## config.mk

```make
export PLATFORM = ihp-sg13g2
export DESIGN_NAME = onehot_dwell_decoder
export DESIGN_NICKNAME = d
export VERILOG_FILES = /design/src/rtl/onehot_dwell_decoder_pkg.sv /design/src/rtl/onehot_decode.sv /design/src/rtl/onehot_dwell_decoder.sv
export SDC_FILE = /design/constraint.sdc
export NUM_CORES = 1
export LEC_CHECK = 0
export BUFFER_PORTS_ARGS = -buffer_cell sg13g2_buf_2
export CORE_MARGIN = 20
export CORE_UTILIZATION = 50
export DETAILED_ROUTE_END_ITERATION = 8
export PLACE_DENSITY_LB_ADDON = 0.3
export SLEW_MARGIN = 20
export SYNTH_ARGS = -nofsm -noshare
export SYNTH_HDL_FRONTEND = slang
export SYNTH_SLANG_ARGS = --single-unit
```

## constraint.sdc

```tcl
create_clock -name clk_i -period 2.1 [get_ports clk_i]
set_input_delay 0 -clock clk_i [delete_from_list [all_inputs] [get_ports clk_i]]
set_output_delay 0 -clock clk_i [all_outputs]
set_load 0.02 [all_outputs]
```

## src/rtl/onehot_dwell_decoder_pkg.sv

```systemverilog
// Shared types and helpers for the one-hot dwell decoder.
//   state_e   : FSM state encoding (StIdle, StDwell)
//   Def*W     : default code, one-hot and dwell-counter widths
//   max1()    : dwell value with zero promoted to one (minimum hold of one cycle)
package onehot_dwell_decoder_pkg;

  localparam int unsigned DefInW  = 3;
  localparam int unsigned DefOutW = 8;
  localparam int unsigned DefCntW = 8;

  typedef enum logic {
    StIdle  = 1'b0,
    StDwell = 1'b1
  } state_e;

  // Callers with dwell counters wider than 32 bits must not rely on this helper.
  function automatic int unsigned max1(input int unsigned dwell);
    return (dwell == 0) ? 32'd1 : dwell;
  endfunction

endpackage

```

## src/rtl/onehot_decode.sv

```systemverilog
// Combinational binary-to-one-hot decoder with an in-range flag.
// Also used by the per-channel fan-out block.
// Ports:
//   code_i     : binary channel index
//   onehot_o   : one-hot line for code_i, all zero when code_i >= OUT_W
//   in_range_o : high when code_i < OUT_W
module onehot_decode #(
  parameter int unsigned IN_W  = 3,
  parameter int unsigned OUT_W = 8
) (
  input  logic [IN_W-1:0]  code_i,
  output logic [OUT_W-1:0] onehot_o,
  output logic             in_range_o
);

  always_comb begin
    onehot_o = '0;
    for (int unsigned i = 0; i < OUT_W; i++) begin
      if (32'(code_i) == i) begin
        onehot_o[i] = 1'b1;
      end
    end
    in_range_o = (32'(code_i) < OUT_W);
  end

endmodule

```

## src/rtl/onehot_dwell_decoder.sv

```systemverilog
// One-hot dwell decoder: accepts binary channel codes over valid/ready and drives the
// matching one-hot enable line for max(dwell,1) cycles, then releases it. A code offered
// during the last dwell cycle is taken back-to-back with no gap on the enable lines.
// Optional feature: define DECODER_RANGE_ERR_EN to reject codes >= OUT_W (consumed, not
// dwelled, range_err_o pulses). Without it such codes dwell with all lines low.
// Ports:
//   clk_i        : clock, all state on rising edge
//   rst_i        : synchronous active-high reset
//   in_valid_i   : code/dwell valid
//   in_ready_o   : block can accept a code this cycle
//   code_i       : binary channel index
//   dwell_i      : hold time in cycles, sampled on accept (0 behaves as 1)
//   abort_i      : drop the current dwell, blocks acceptance this cycle
//   onehot_o     : registered one-hot enable lines
//   busy_o       : high while dwelling
//   done_o       : one-cycle pulse after a dwell completes normally
//   range_err_o  : one-cycle pulse on an accepted out-of-range code (feature builds only)
module onehot_dwell_decoder
  import onehot_dwell_decoder_pkg::*;
#(
  parameter int unsigned IN_W  = DefInW,
  parameter int unsigned OUT_W = DefOutW,
  parameter int unsigned CNT_W = DefCntW
) (
  input  logic             clk_i,
  input  logic             rst_i,
  input  logic             in_valid_i,
  output logic             in_ready_o,
  input  logic [IN_W-1:0]  code_i,
  input  logic [CNT_W-1:0] dwell_i,
  input  logic             abort_i,
  output logic [OUT_W-1:0] onehot_o,
  output logic             busy_o,
  output logic             done_o,
  output logic             range_err_o
);

  state_e           state_q, state_d;
  logic [CNT_W-1:0] cnt_q, cnt_d;
  logic [IN_W-1:0]  code_q, code_d;
  logic [OUT_W-1:0] onehot_q, onehot_d;
  logic             done_q, done_d;
  logic             range_err_q, range_err_d;

  logic [OUT_W-1:0] dec_onehot;
  logic             dec_in_range;
  logic             last_cycle;
  logic             accept;
  logic             code_ok;

  // cnt_q holds the remaining hold cycles including the current one.
  assign last_cycle = (state_q == StDwell) && (cnt_q == CNT_W'(1));
  assign in_ready_o = !abort_i && ((state_q == StIdle) || last_cycle);
  assign accept     = in_valid_i && in_ready_o;
  assign code_d     = accept ? code_i : code_q;

  // Decoding the next code lets the output register load the new line on the accept edge.
  onehot_decode #(
    .IN_W  (IN_W),
    .OUT_W (OUT_W)
  ) u_decode (
    .code_i     (code_d),
    .onehot_o   (dec_onehot),
    .in_range_o (dec_in_range)
  );

`ifdef DECODER_RANGE_ERR_EN
  assign code_ok = dec_in_range;
`else
  logic unused_in_range;
  assign unused_in_range = dec_in_range;
  assign code_ok         = 1'b1;
`endif

  always_comb begin
    state_d     = state_q;
    cnt_d       = cnt_q;
    done_d      = 1'b0;
    range_err_d = 1'b0;
    if (abort_i) begin
      state_d = StIdle;
      cnt_d   = '0;
    end else begin
      // A dwell finishing this cycle completes normally even if a new code is taken.
      done_d = last_cycle;
      if (accept) begin
        if (code_ok) begin
          state_d = StDwell;
          cnt_d   = CNT_W'(max1(32'(dwell_i)));
        end else begin
          state_d     = StIdle;
          cnt_d       = '0;
          range_err_d = 1'b1;
        end
      end else if (state_q == StDwell) begin
        if (last_cycle) begin
          state_d = StIdle;
          cnt_d   = '0;
        end else begin
          // Never reaches zero here, so the counter cannot wrap.
          cnt_d = cnt_q - CNT_W'(1);
        end
      end
    end
    onehot_d = (state_d == StDwell) ? dec_onehot : '0;
  end

  always_ff @(posedge clk_i) begin
    if (rst_i) begin
      state_q     <= StIdle;
      cnt_q       <= '0;
      code_q      <= '0;
      onehot_q    <= '0;
      done_q      <= 1'b0;
      range_err_q <= 1'b0;
    end else begin
      state_q     <= state_d;
      cnt_q       <= cnt_d;
      code_q      <= code_d;
      onehot_q    <= onehot_d;
      done_q      <= done_d;
      range_err_q <= range_err_d;
    end
  end

  assign onehot_o    = onehot_q;
  assign busy_o      = (state_q == StDwell);
  assign done_o      = done_q;
  assign range_err_o = range_err_q;

endmodule

```

After elaboration in Yosys (flattened, before gate mapping)
Cells that the tools add are included.
Widths: inputs -> output; s select.
{"block": "totals", "register_bits": 21, "wordCells": 43, "mem_count": 0, "latchBits": 0, "romBits": 0, "mem_bits_rw": 0, "out_inout_bits": 12}
{"block": "op_classes", "n_lt_le_gt_ge": 0, "bitwise": 2, "reduce_logical": 10, "multipliers": 0, "n_eq_ne": 8, "muxes": 17, "addsub": 1, "shifts": 0, "div": 0}
{"op": "$mux 8", "n": 4}
{"op": "$eq 3x3->1 const B", "n": 4}
{"op": "$mux 1", "n": 12}
{"op": "$eq 8x1->1 const B", "n": 1}
{"op": "$logic_not 8->1", "n": 1}
{"op": "$sub 8x1->8 const B", "n": 1}
{"op": "$eq 3x2->1 const B", "n": 2}
{"op": "$reduce_or 2->1", "n": 2}
{"op": "$eq 3x1->1 const B", "n": 1}
{"op": "$logic_and 1x1->1", "n": 3}
{"op": "$logic_not 3->1", "n": 1}
{"op": "$mux 3", "n": 1}
{"op": "$not 1->1", "n": 2}
{"op": "$reduce_bool 2->1", "n": 1}
{"op": "$logic_not 1->1", "n": 1}
{"op": "$logic_or 1x1->1", "n": 1}

Longest topological paths before layout
Gate-level depths: netlist of run 1.
{"block": "logic_depth", "ltp_word": 9, "mapped_depth": 5, "mapped_depth_nobuf": 4}

Hierarchy
Synthesis of run 1 repeated with hierarchy kept, for this count alone.
{"block": "unflattened", "cells_unflattened": 110, "hier_area_um2": 1908.7}
{"module": "onehot_dwell_decoder", "n_inst": 1, "area_each_um2": 1792.6, "seq_area_each_um2": 1028.8, "cells_per_inst": 96}
{"module": "onehot_decode", "n_inst": 1, "area_each_um2": 116.1, "seq_area_each_um2": 0.0, "cells_per_inst": 14}

Least setup slack after synthesis of run 1
No wires, ideal clock.
{"block": "synth_timing", "path_kind": "register to register", "startpoint": "reg cnt_q[3]", "endpoint": "reg cnt_q[0]", "t_required_ns": 1.978, "period_less_slack_ns": 1.066, "path_stages_with_launch": 5, "setup_time_ns": 0.122, "path_buffers": 0, "t_arrival_ns": 0.944, "path_slack_ns": 1.034, "cell_sequence": "dfrbpq_1 nor4_2 nand4_1 a21oi_2 mux2_1"}
{"block": "synth_between", "elab_chain_cells": 6}
{"item": "from (decl)", "line": "onehot_dwell_decoder.sv:39", "rtl": "logic [CNT_W-1:0] cnt_q, cnt_d;"}
{"item": "from (signal assigned)", "line": "onehot_dwell_decoder.sv:118", "rtl": "cnt_q <= cnt_d;"}
{"item": "$eq 8x1->1 (*)", "line": "onehot_dwell_decoder.sv:52", "rtl": "assign last_cycle = (state_q == StDwell) && (cnt_q == CNT_W'(1));"}
{"item": "$logic_and 1x1->1 (*)", "line": "onehot_dwell_decoder.sv:52"}
{"item": "$logic_or 1x1->1", "line": "onehot_dwell_decoder.sv:53", "rtl": "assign in_ready_o = !abort_i && ((state_q == StIdle) || last_cycle);"}
{"item": "$logic_and 1x1->1", "line": "onehot_dwell_decoder.sv:53"}
{"item": "$logic_and 1x1->1", "line": "onehot_dwell_decoder.sv:54", "rtl": "assign accept = in_valid_i && in_ready_o;"}
{"item": "$mux 8 or $reduce_bool 2->1 (tied branches)"}
Mark *: on every way between the ends. The rest lies on a longest branch, timed or not. The select of a mux whose other input is x is not followed.
A chain may end at the register's enable or synchronous reset.

Final worst setup path of run 1
{"block": "layout_timing", "startpoint": "reg cnt_q[3]", "endpoint": "reg onehot_q[1], in the netlist onehot_o[1]"}
{"block": "layout_between", "elab_chain_cells": 9}
{"item": "$eq 8x1->1 (*)", "line": "onehot_dwell_decoder.sv:52"}
{"item": "$logic_and 1x1->1 (*)", "line": "onehot_dwell_decoder.sv:52"}
{"item": "$logic_or 1x1->1", "line": "onehot_dwell_decoder.sv:53"}
{"item": "$logic_and 1x1->1", "line": "onehot_dwell_decoder.sv:53"}
{"item": "$logic_and 1x1->1", "line": "onehot_dwell_decoder.sv:54"}
{"item": "$mux 1", "line": "onehot_dwell_decoder.sv:86", "rtl": "if (accept) begin"}
{"item": "$mux 1", "line": "onehot_dwell_decoder.sv:80", "rtl": "if (abort_i) begin"}
{"item": "$not 1->1 (no line)"}
{"item": "$reduce_or 2->1 (no line)"}
{"item": "to (signal assigned)", "line": "onehot_dwell_decoder.sv:120", "rtl": "onehot_q <= onehot_d;"}
{"item": "to (decl)", "line": "onehot_dwell_decoder.sv:41", "rtl": "logic [OUT_W-1:0] onehot_q, onehot_d;"}
Mark *: on every way between the ends. The rest lies on a longest branch, timed or not.

==> metrics, run 1 <==
share of cells above drive strength 1 0.166; # resized after CTS 0; Die ar. approximately 0.012 sq mm; placed cell count between 150 and 200; initial antenna violation count 0; clk sinks 21; Num CTS Buffers 5; gr usage total 0.0554; Yosys top cell area share 0.441; worst-margin pin slew ~270 ps; nets about 220; DR vias 1,241; Fin Setup TNS 0 ps; Tap Cells 0; drt initial violations around 110; Finished Layout Cells 205; peak supply drop approximately 2.0 mV; Synth Instances ~150; final hold slack 32.4 ps; commonest non-fill, non-tap cells in the layout buf_2, dfrbpq_1, tiehi; CTS tree done; first-pass GRT wire length around 7300 um; worst-case clock buffer depth 2; Setup Fix Bufs, Post-CTS 0; H-tree depth 2; Worst Hold Path EP cnt_q[5]; r2r worst-path depth 5; Startpoint Class flop; Critical Path End Type flop; mapped cell area approximately 0.0023 sq mm; Reg clk slew, reported paths ~60 ps; initial core utilization 0.536; post-synth cell types 29; Rel. slew slack 0.892; r2r startpoint cnt_q[3]; final worst setup slack 768 ps; vias in the first global route 1,197; commonest non-fill, non-tap cell in the layout buf_2; post-synthesis sequential area ratio 0.441; Hold Path Origin dwell_i[5]; Critical Path AT 1390 ps; status completed; die width between 100 and 150 um; WP data required between 2000 and 2500 ps; Post-DRT Antenna Nets 0; Final setup viols 0; Max Cap Viol 0; fin crit period around 1300 ps; Power Dens Cells roughly 280 mW/mm^2; Crit Path Class reg2reg; r2r setup slk 770 ps; GRT overflow 0; num rows 17; leakage power about 110 nW; io pins 27; WL/cell approximately 22 um; Clock Latency Late Sink around 200 ps; largest net degree at the start of global routing 9; Area growth syn-to-layout 18.8%; average size of a mapped cell 15.4 sq um; Fin. Hold Viols 0; CTS hold repair buffers 0; IO buf count 25; Die H ~110 um; routability cong. between 0.5 and 0.6; crit path max fanout 7; Pins Over Slew Limit 0; Placeable Area 0.00435 sq mm; diode count 0; synth warn 1; Final period util 0.634; detailed placer's ending HPWL roughly 3700 um; DRT Pass-1 Iters 4; worst r2r dst onehot_o[1]; post-layout util 0.637; fmax 751 MHz; Place WS 801 ps; Synth area leader dfrbpq_1; vias per cell 6.05; RSZ-0062 raised after global routing no; clock tree root driver cell buf_2; ranking of synthesized cells by area dfrbpq_1, a221oi_1, mux2_1; max-fanout violation count 0; Synth Flop Type dfrbpq_1; hold depth 3; # DRC 0; post-synthesis register bit count 21; worst min-delay path category in2reg; Max Clock Skew between 5 and 6 ps; Total Wirelength roughly 4500 um
kinds of logic (layout without fill, tap and decap cells):
kind of cell	Yosys count	count (layout)	synth area share
AOI/OAI and AO/OA	36	36	0.170
buffers and inverters	20	54	0.0560
other	2	22	0.00623
xor gates and xnor gates	5	5	0.0311
and+or+nand+nor	60	60	0.240
DFF	21	21	0.441
muxes	7	7	0.0545
stage by stage:
stage / power [mW] / area [sq um]
2_1_floorplan: 0.628 / 2480
3_3_place_gp: 0.653 / 2710
3_5_place_dp: 0.658 / 2710
4_1_cts: 0.790 / 2770
5_1_grt: 0.816 / 2770
6_report: 0.785 / 2770
routing by layer:
layer   wire length, um  track usage  up-vias
Metal5                0            0        -
Metal4              244      0.00364        0
Metal3             2020       0.0879       59
Metal2             2240        0.137      532
Metal1                -            -      650
flip-flops by register name, indices dropped and copies added (netlist names):
name and cells:
cnt_q 8, onehot_o 8, code_q 3, busy_o 1, done_o 1
final cells by class:
cell class                      count  area, sq um
Multi-Input combinational cell    108         1160
Clock buffer                        5         45.4
Timing Repair Buffer               36          307
Clock inverter                      3         16.3
Inverter                           10         54.4
Sequential cell                    21         1030
Fill cell                         231         1580
Tie cell                           22          160
how the worst max path moves through the flow:
stage,startpoint,to,slack [ps],cells after the start
2_1_floorplan,cnt_q[3],cnt_q[0],1030,4
3_3_place_gp,cnt_q[3],onehot_o[1],850,5
3_5_place_dp,cnt_q[3],onehot_o[1],800,5
4_1_cts,cnt_q[3],onehot_o[1],770,5
5_1_grt,cnt_q[3],onehot_o[4],640,5
6_report,cnt_q[3],onehot_o[1],770,5
critical path, cell delays in order, from the launching register on:
cell	delay, ps
dfrbpq_1	220
nor4_2	190
nand4_1	300
nand2_1	200
buf_1	180
a221oi_1	120
report_power, final:
group | total, mW | internal (mW) | switching, mW
logic | 0.0912 | 0.0349 | 0.0562
clock network | 0.135 | 0.0517 | 0.0834
registers | 0.559 | 0.552 | 0.00623
cells in the mapped netlist (3+ instances only):
master,number
nor2_1,17
nand2_1,3
nand2b_1,4
nand3_1,3
a21oi_1,8
nor4_1,11
and2_1,3
o21ai_1,11
inv_1,10
buf_1,8
a221oi_1,10
mux2_1,7
xnor2_1,3
nor3_1,8
a22oi_1,6
nand4_1,3
dfrbpq_1,21
No activity file was read; power rests on OpenSTA's default activity.
==> run 2, diff against run 1 <==
==> constraint.sdc (replaced) <==
create_clock -name clk_i -period 1.2 [get_ports clk_i]
set_input_delay 0 -clock clk_i [delete_from_list [all_inputs] [get_ports clk_i]]
set_output_delay 0 -clock clk_i [all_outputs]
set_load 0.02 [all_outputs]
==> metrics, run 2 (synthesis gave the netlist of run 1 again) <==
Max Clock Skew 11.1 ps (+5.66 ps); num rows 17 (unchanged); clk sinks 21 (unchanged); Total Wirelength 4720 um (+4.8%); worst-case clock buffer depth 2 (unchanged); initial core utilization 0.536 (unchanged); Crit Path Class reg2reg; critical path's slowest cell dfrbpq_1; Reg clk slew, reported paths 70 ps (about the same); diode count 0 (unchanged); GRT overflow 0 (unchanged); io pins 27 (unchanged); first-pass GRT wire length 7450 um (+2.6%); Metal4 routed WL 228 um (-6.6%); max-fanout violation count 0 (unchanged); WP buf/inv 2 (+1); share of cells above drive strength 1 0.190 (+0.0237); leakage power 103 nW (-6.7%); Critical Path AT 1230 ps (-160 ps); Placeable Area 0.00435 sq mm (unchanged); final hold slack 31.0 ps (-1.42 ps); post-layout util 0.654 (+0.0171); Finished Layout Cells 211 (+2.9%); Final setup viols 0 (unchanged); Area growth syn-to-layout 21.9%; Worst path max stage delay 210 ps (-90 ps); status completed; detailed placer's ending HPWL 3700 um (-0.17%); Num CTS Buffers 5 (unchanged); worst-margin pin slew 203 ps (-67.5 ps); vias per cell 6.00 (-0.96%); Startpoint Class flop; gr usage total 0.0563 (+0.000952); Clock Latency Late Sink 200 ps (about the same); initial antenna violation count 0 (unchanged); largest net degree at the start of global routing 9 (unchanged); wire length on Metal2 2290 um (+2.3%); Fin. Hold Viols 0 (unchanged); worst min-delay path category in2reg; CP top delay family simple AND/OR/NAND/NOR gates; CTS hold repair buffers 0 (unchanged); max layer used Metal4; routability cong. 0.524 (+1.7%); IO buf count 25 (unchanged); Die H 108 um (unchanged); WL/cell 22.4 um (+1.8%); r2r worst-path depth 6 (+1); critical path depth 6 (+1); # DRC 0 (unchanged); fmax 859 MHz (+14%); crit path max fanout 8 (+1); CP most frequent cell buf_2; WP data required 1260 ps (-900 ps); Place WS 5.24 ps (-796 ps); worst r2r dst onehot_o[2]; Die ar. 0.0117 sq mm (unchanged); H-tree depth 2 (unchanged); drt initial violations 144 (+36%); Power Dens Cells 489 mW/mm^2 (+72%); commonest non-fill, non-tap cell in the layout buf_2; nets 225 (+2.7%); placed cell count 200 (+1.5%); crit path from cnt_q[4]; clock tree root driver cell buf_2; peak supply drop 3.08 mV (+51%); die width 108 um (unchanged); DR vias 1,265 (+1.9%); CTS tree done; Max Cap Viol 0 (unchanged); Detail Route Metal3 WL 2210 um (+8.9%); Rel. slew slack 0.919 (+0.0269); Pins Over Slew Limit 0 (unchanged); Tap Cells 0 (unchanged); r2r startpoint cnt_q[4]; DRT Pass-1 Iters 4 (unchanged); vias in the first global route 1,263 (+5.5%); Post-DRT Antenna Nets 0 (unchanged); RSZ-0062 raised after global routing yes; r2r setup slk 40 ps (-730 ps); critical path, cell by cell nor4_2, nand4_1, buf_2, buf_2, a22oi_1, a221oi_1; Critical Path End Type flop; commonest non-fill, non-tap cells in the layout buf_2, dfrbpq_1, tiehi; fin crit period 1160 ps (-167 ps); critical path capture point onehot_o[2]; final worst setup slack 35.4 ps (-733 ps); Final period util 0.971 (+0.336)
## run 2: changes by cell type in the layout (fill, tap and decap cells not counted)
cell	delta
buf_8	+1
buf_4	+1
buf_2	+4
## run 2: repair_timing
item	4_1_cts	5_1_grt
gates resized for setup	1	2
endpoints found under the setup margin	5	22
pin swaps	1	3
setup buffers	0	3
## run 2: worst min-delay path, delay by kind of cell
kind	cells	cell delay [ps]
AO/OA/AOI/OAI	1	70
AND/OR/NAND/NOR	1	60
buffers and inverters	1	60
## run 2: per-stage QoR
step,instance area [sq um],power [mW],TNS [ps]
after global routing,2840,1.44,-143
after CTS,2800,1.39,0
after detailed placement,2740,1.15,0
after floorplan,2480,1.10,0
after global placement,2740,1.15,0
final,2840,1.39,0
## run 2: routing by layer
layer / vias to the layer above / track usage
Metal1: 662 / -
Metal2: 556 / 0.134
Metal3: 47 / 0.0951
Metal4: 0 / 0.000809
Metal5: - / 0
## run 2: worst min-delay path by stage
stage / from / end / cells past startpoint
3_5_place_dp: abort_i / in_ready_o / 3
5_1_grt: dwell_i[4] / cnt_q[4] / 3
3_3_place_gp: abort_i / in_ready_o / 3
2_1_floorplan: abort_i / in_ready_o / 1
4_1_cts: dwell_i[4] / cnt_q[4] / 3
6_report: dwell_i[4] / cnt_q[4] / 3
## run 2: report_power, final
| part | internal, mW | switching [mW] | total [mW] |
|---|---|---|---|
| sequential | 0.966 | 0.0114 | 0.978 |
| combinational | 0.0698 | 0.102 | 0.171 |
| clock | 0.0907 | 0.151 | 0.242 |
## run 2: layout make-up
type                    instances  area [sq um]
clock buffers                   5          45.4
clock inverters                 3          16.3
fillers                       241          1510
inverters                      10          54.4
multi-input cells             108          1160
flip-flops and latches         21          1030
tie cells                      22           160
repair buffers                 42           381
==> run 3, diff against run 2 <==
--- a/config.mk
+++ b/config.mk
@@ -6,11 +6,13 @@
 export NUM_CORES = 1
 export LEC_CHECK = 0
 export BUFFER_PORTS_ARGS = -buffer_cell sg13g2_buf_2
+export CAP_MARGIN = 20
 export CORE_MARGIN = 20
 export CORE_UTILIZATION = 50
 export DETAILED_ROUTE_END_ITERATION = 8
 export PLACE_DENSITY_LB_ADDON = 0.3
-export SLEW_MARGIN = 20
+export REMOVE_ABC_BUFFERS = 1
+export SLEW_MARGIN = 10
 export SYNTH_ARGS = -nofsm -noshare
 export SYNTH_HDL_FRONTEND = slang
 export SYNTH_SLANG_ARGS = --single-unit
==> metrics, run 3 (synthesis gave the netlist of run 1 again) <==
Startpoint Class flop; peak supply drop 2.65 mV (-14%); IO buf count 25 (unchanged); WP data required 1290 ps (+30 ps); critical path depth 6 (unchanged); proportion of power drawn by combinational gates 0.122 (about the same); Worst path max stage delay 210 ps (about the same); Rel. slew slack 0.915 (-0.00436); first-pass GRT wire length 7880 um (+5.7%); io pins 27 (unchanged); routability cong. 0.516 (-1.6%); Switching Fraction 0.190 (+0.000575); clk sinks 21 (unchanged); Placeable Area 0.00435 sq mm (unchanged); # fillers 237 (-1.7%); r2r startpoint cnt_q[4]; Worst Hold Path EP cnt_q[6]; WP buf/inv 2 (unchanged); Tap Cells 0 (unchanged); Area growth syn-to-layout 22.6%; r2r setup slk 30 ps (about the same); Metal4 routed WL 170 um (-25%); Pins Over Slew Limit 0 (unchanged); DR vias 1,299 (+2.7%); Critical Path AT 1260 ps (+30 ps); worst-case clock buffer depth 2 (unchanged); crit path max fanout 7 (-1); Post-DRT Antenna Nets 0 (unchanged); CTS tree done; status completed; WL/cell 22.5 um (+0.47%); # DRC 0 (unchanged); Final period util 0.973 (+0.00290); clock tree root driver cell buf_2; commonest non-fill, non-tap cell in the layout buf_2; Die H 108 um (unchanged); DRT Pass-1 Iters 4 (unchanged); num rows 17 (unchanged); internal power component 1.13 mW (about the same); H-tree depth 2 (unchanged); leakage power 103 nW (+0.67%); Total Wirelength 4790 um (+1.4%); Clock Latency Late Sink 200 ps (about the same); CTS hold repair buffers 0 (unchanged); final hold slack 24.1 ps (-6.82 ps); vias in the first global route 1,284 (+1.7%); gr usage total 0.0594 (+0.00303); max-fanout violation count 0 (unchanged); Detail Route Metal3 WL 2150 um (-2.5%); worst min-delay path category in2reg; nets 227 (+0.89%); share of cells above drive strength 1 0.192 (+0.00291); Critical Path End Type flop; critical path, cell by cell nor4_2, nand4_1, buf_2, a21oi_2, buf_8, mux2_1; vias per cell 6.10 (+1.7%); die width 108 um (unchanged); Die ar. 0.0117 sq mm (unchanged); Clk network pwr share 0.174 (about the same); fin crit period 1170 ps (+3.49 ps); largest net degree at the start of global routing 9 (unchanged); Max Cap Viol 0 (unchanged); post-layout util 0.657 (+0.00375); fmax 856 MHz (-0.30%); worst r2r dst cnt_q[2]; Reg clk slew, reported paths 70 ps (about the same); hold depth 3 (unchanged); Power Dens Cells 487 mW/mm^2 (-0.42%); Max Clock Skew 8.80 ps (-2.31 ps); commonest non-fill, non-tap cells in the layout buf_2, tiehi, dfrbpq_1; wire length on Metal2 2470 um (+7.9%); diode count 0 (unchanged); Num CTS Buffers 5 (unchanged); GRT overflow 0 (unchanged); worst-margin pin slew 213 ps (+10.9 ps); Sequential Power Share 0.704 (about the same); detailed placer's ending HPWL 3850 um (+3.9%); Final setup viols 0 (unchanged); r2r worst-path depth 6 (unchanged); initial antenna violation count 0 (unchanged); Crit Path Class reg2reg; drt initial violations 122 (-15%); initial core utilization 0.536 (unchanged); Fin. Hold Viols 0 (unchanged); CP top delay family simple AND/OR/NAND/NOR gates; Hold Path Origin dwell_i[6]; critical path's slowest cell dfrbpq_2; Sw Pwr 0.265 mW (+0.46%)
==> run 3: changes by cell type in the layout (fill, tap and decap cells not counted), sizes merged <==
cell,previous run,this run
buf,47,49
==> run 3: final cells by class <==
cell class                      count  area [sq um]  area share
Sequential cell                    21          1030       0.360
Multi-Input combinational cell    108          1160       0.405
Tie cell                           22           160      0.0558
Timing Repair Buffer               44           396       0.138
Inverter                           10          54.4      0.0190
Clock inverter                      3          16.3     0.00571
Clock buffer                        5          45.4      0.0159
==> run 3: worst register-to-register path, delay by kind of cell (launching register included) <==
kind	cells	stage delay [ps]
buffers and inverters	2	230
muxes	1	150
and+or+nand+nor	2	370
DFF	1	210
AOI/OAI and AO/OA	1	90
==> run 3: worst max path at each step <==
stage | endpoint | start
finish | cnt_q[2] | cnt_q[4]
global route | cnt_q[4] | busy_o
CTS | onehot_o[6] | cnt_q[4]
detailed placement | onehot_o[6] | cnt_q[4]
global placement | onehot_o[2] | cnt_q[4]
floorplan | cnt_q[0] | cnt_q[3]
==> run 3: per-layer routing <==
| metal | global-route usage | vias up | part of all wire |
|---|---|---|---|
| Metal1 | - | 667 | - |
| Metal5 | 0 | - | 0 |
| Metal3 | 0.0897 | 32 | 0.45 |
| Metal2 | 0.157 | 600 | 0.52 |
| Metal4 | 0 | 0 | 0.035 |
==> run 3: through the flow <==
step / instance area (sq um) / worst slack [ps] / setup TNS [ps] / power [mW] / instances
4_1_cts: 2840 / 41.6 / 0 / 1.40 / 211
6_report: 2860 / 31.9 / 0 / 1.39 / 213
3_5_place_dp: 2770 / 7.29 / 0 / 1.16 / 202
2_1_floorplan: 2400 / -164 / -2480 / 1.09 / 161
5_1_grt: 2860 / -11.4 / -11.9 / 1.44 / 213
3_3_place_gp: 2770 / 80.6 / 0 / 1.15 / 202
==> run 3: power groups by stage <==
| stage | registers, mW | clock network, mW | logic, mW |
|---|---|---|---|
| after global placement | 0.996 | 0 | 0.157 |
| after floorplan | 0.997 | 0 | 0.0950 |
| after global routing | 0.979 | 0.277 | 0.188 |
| after CTS | 0.978 | 0.254 | 0.163 |
| after detailed placement | 0.997 | 0 | 0.162 |
| final | 0.980 | 0.243 | 0.170 |
==> run 3: repair_timing <==
item | in CTS | in global routing
setup buffers | 1 | 2
resized for setup | 0 | 4
setup endpoints to repair | 6 | 11
pin swaps | 1 | 3
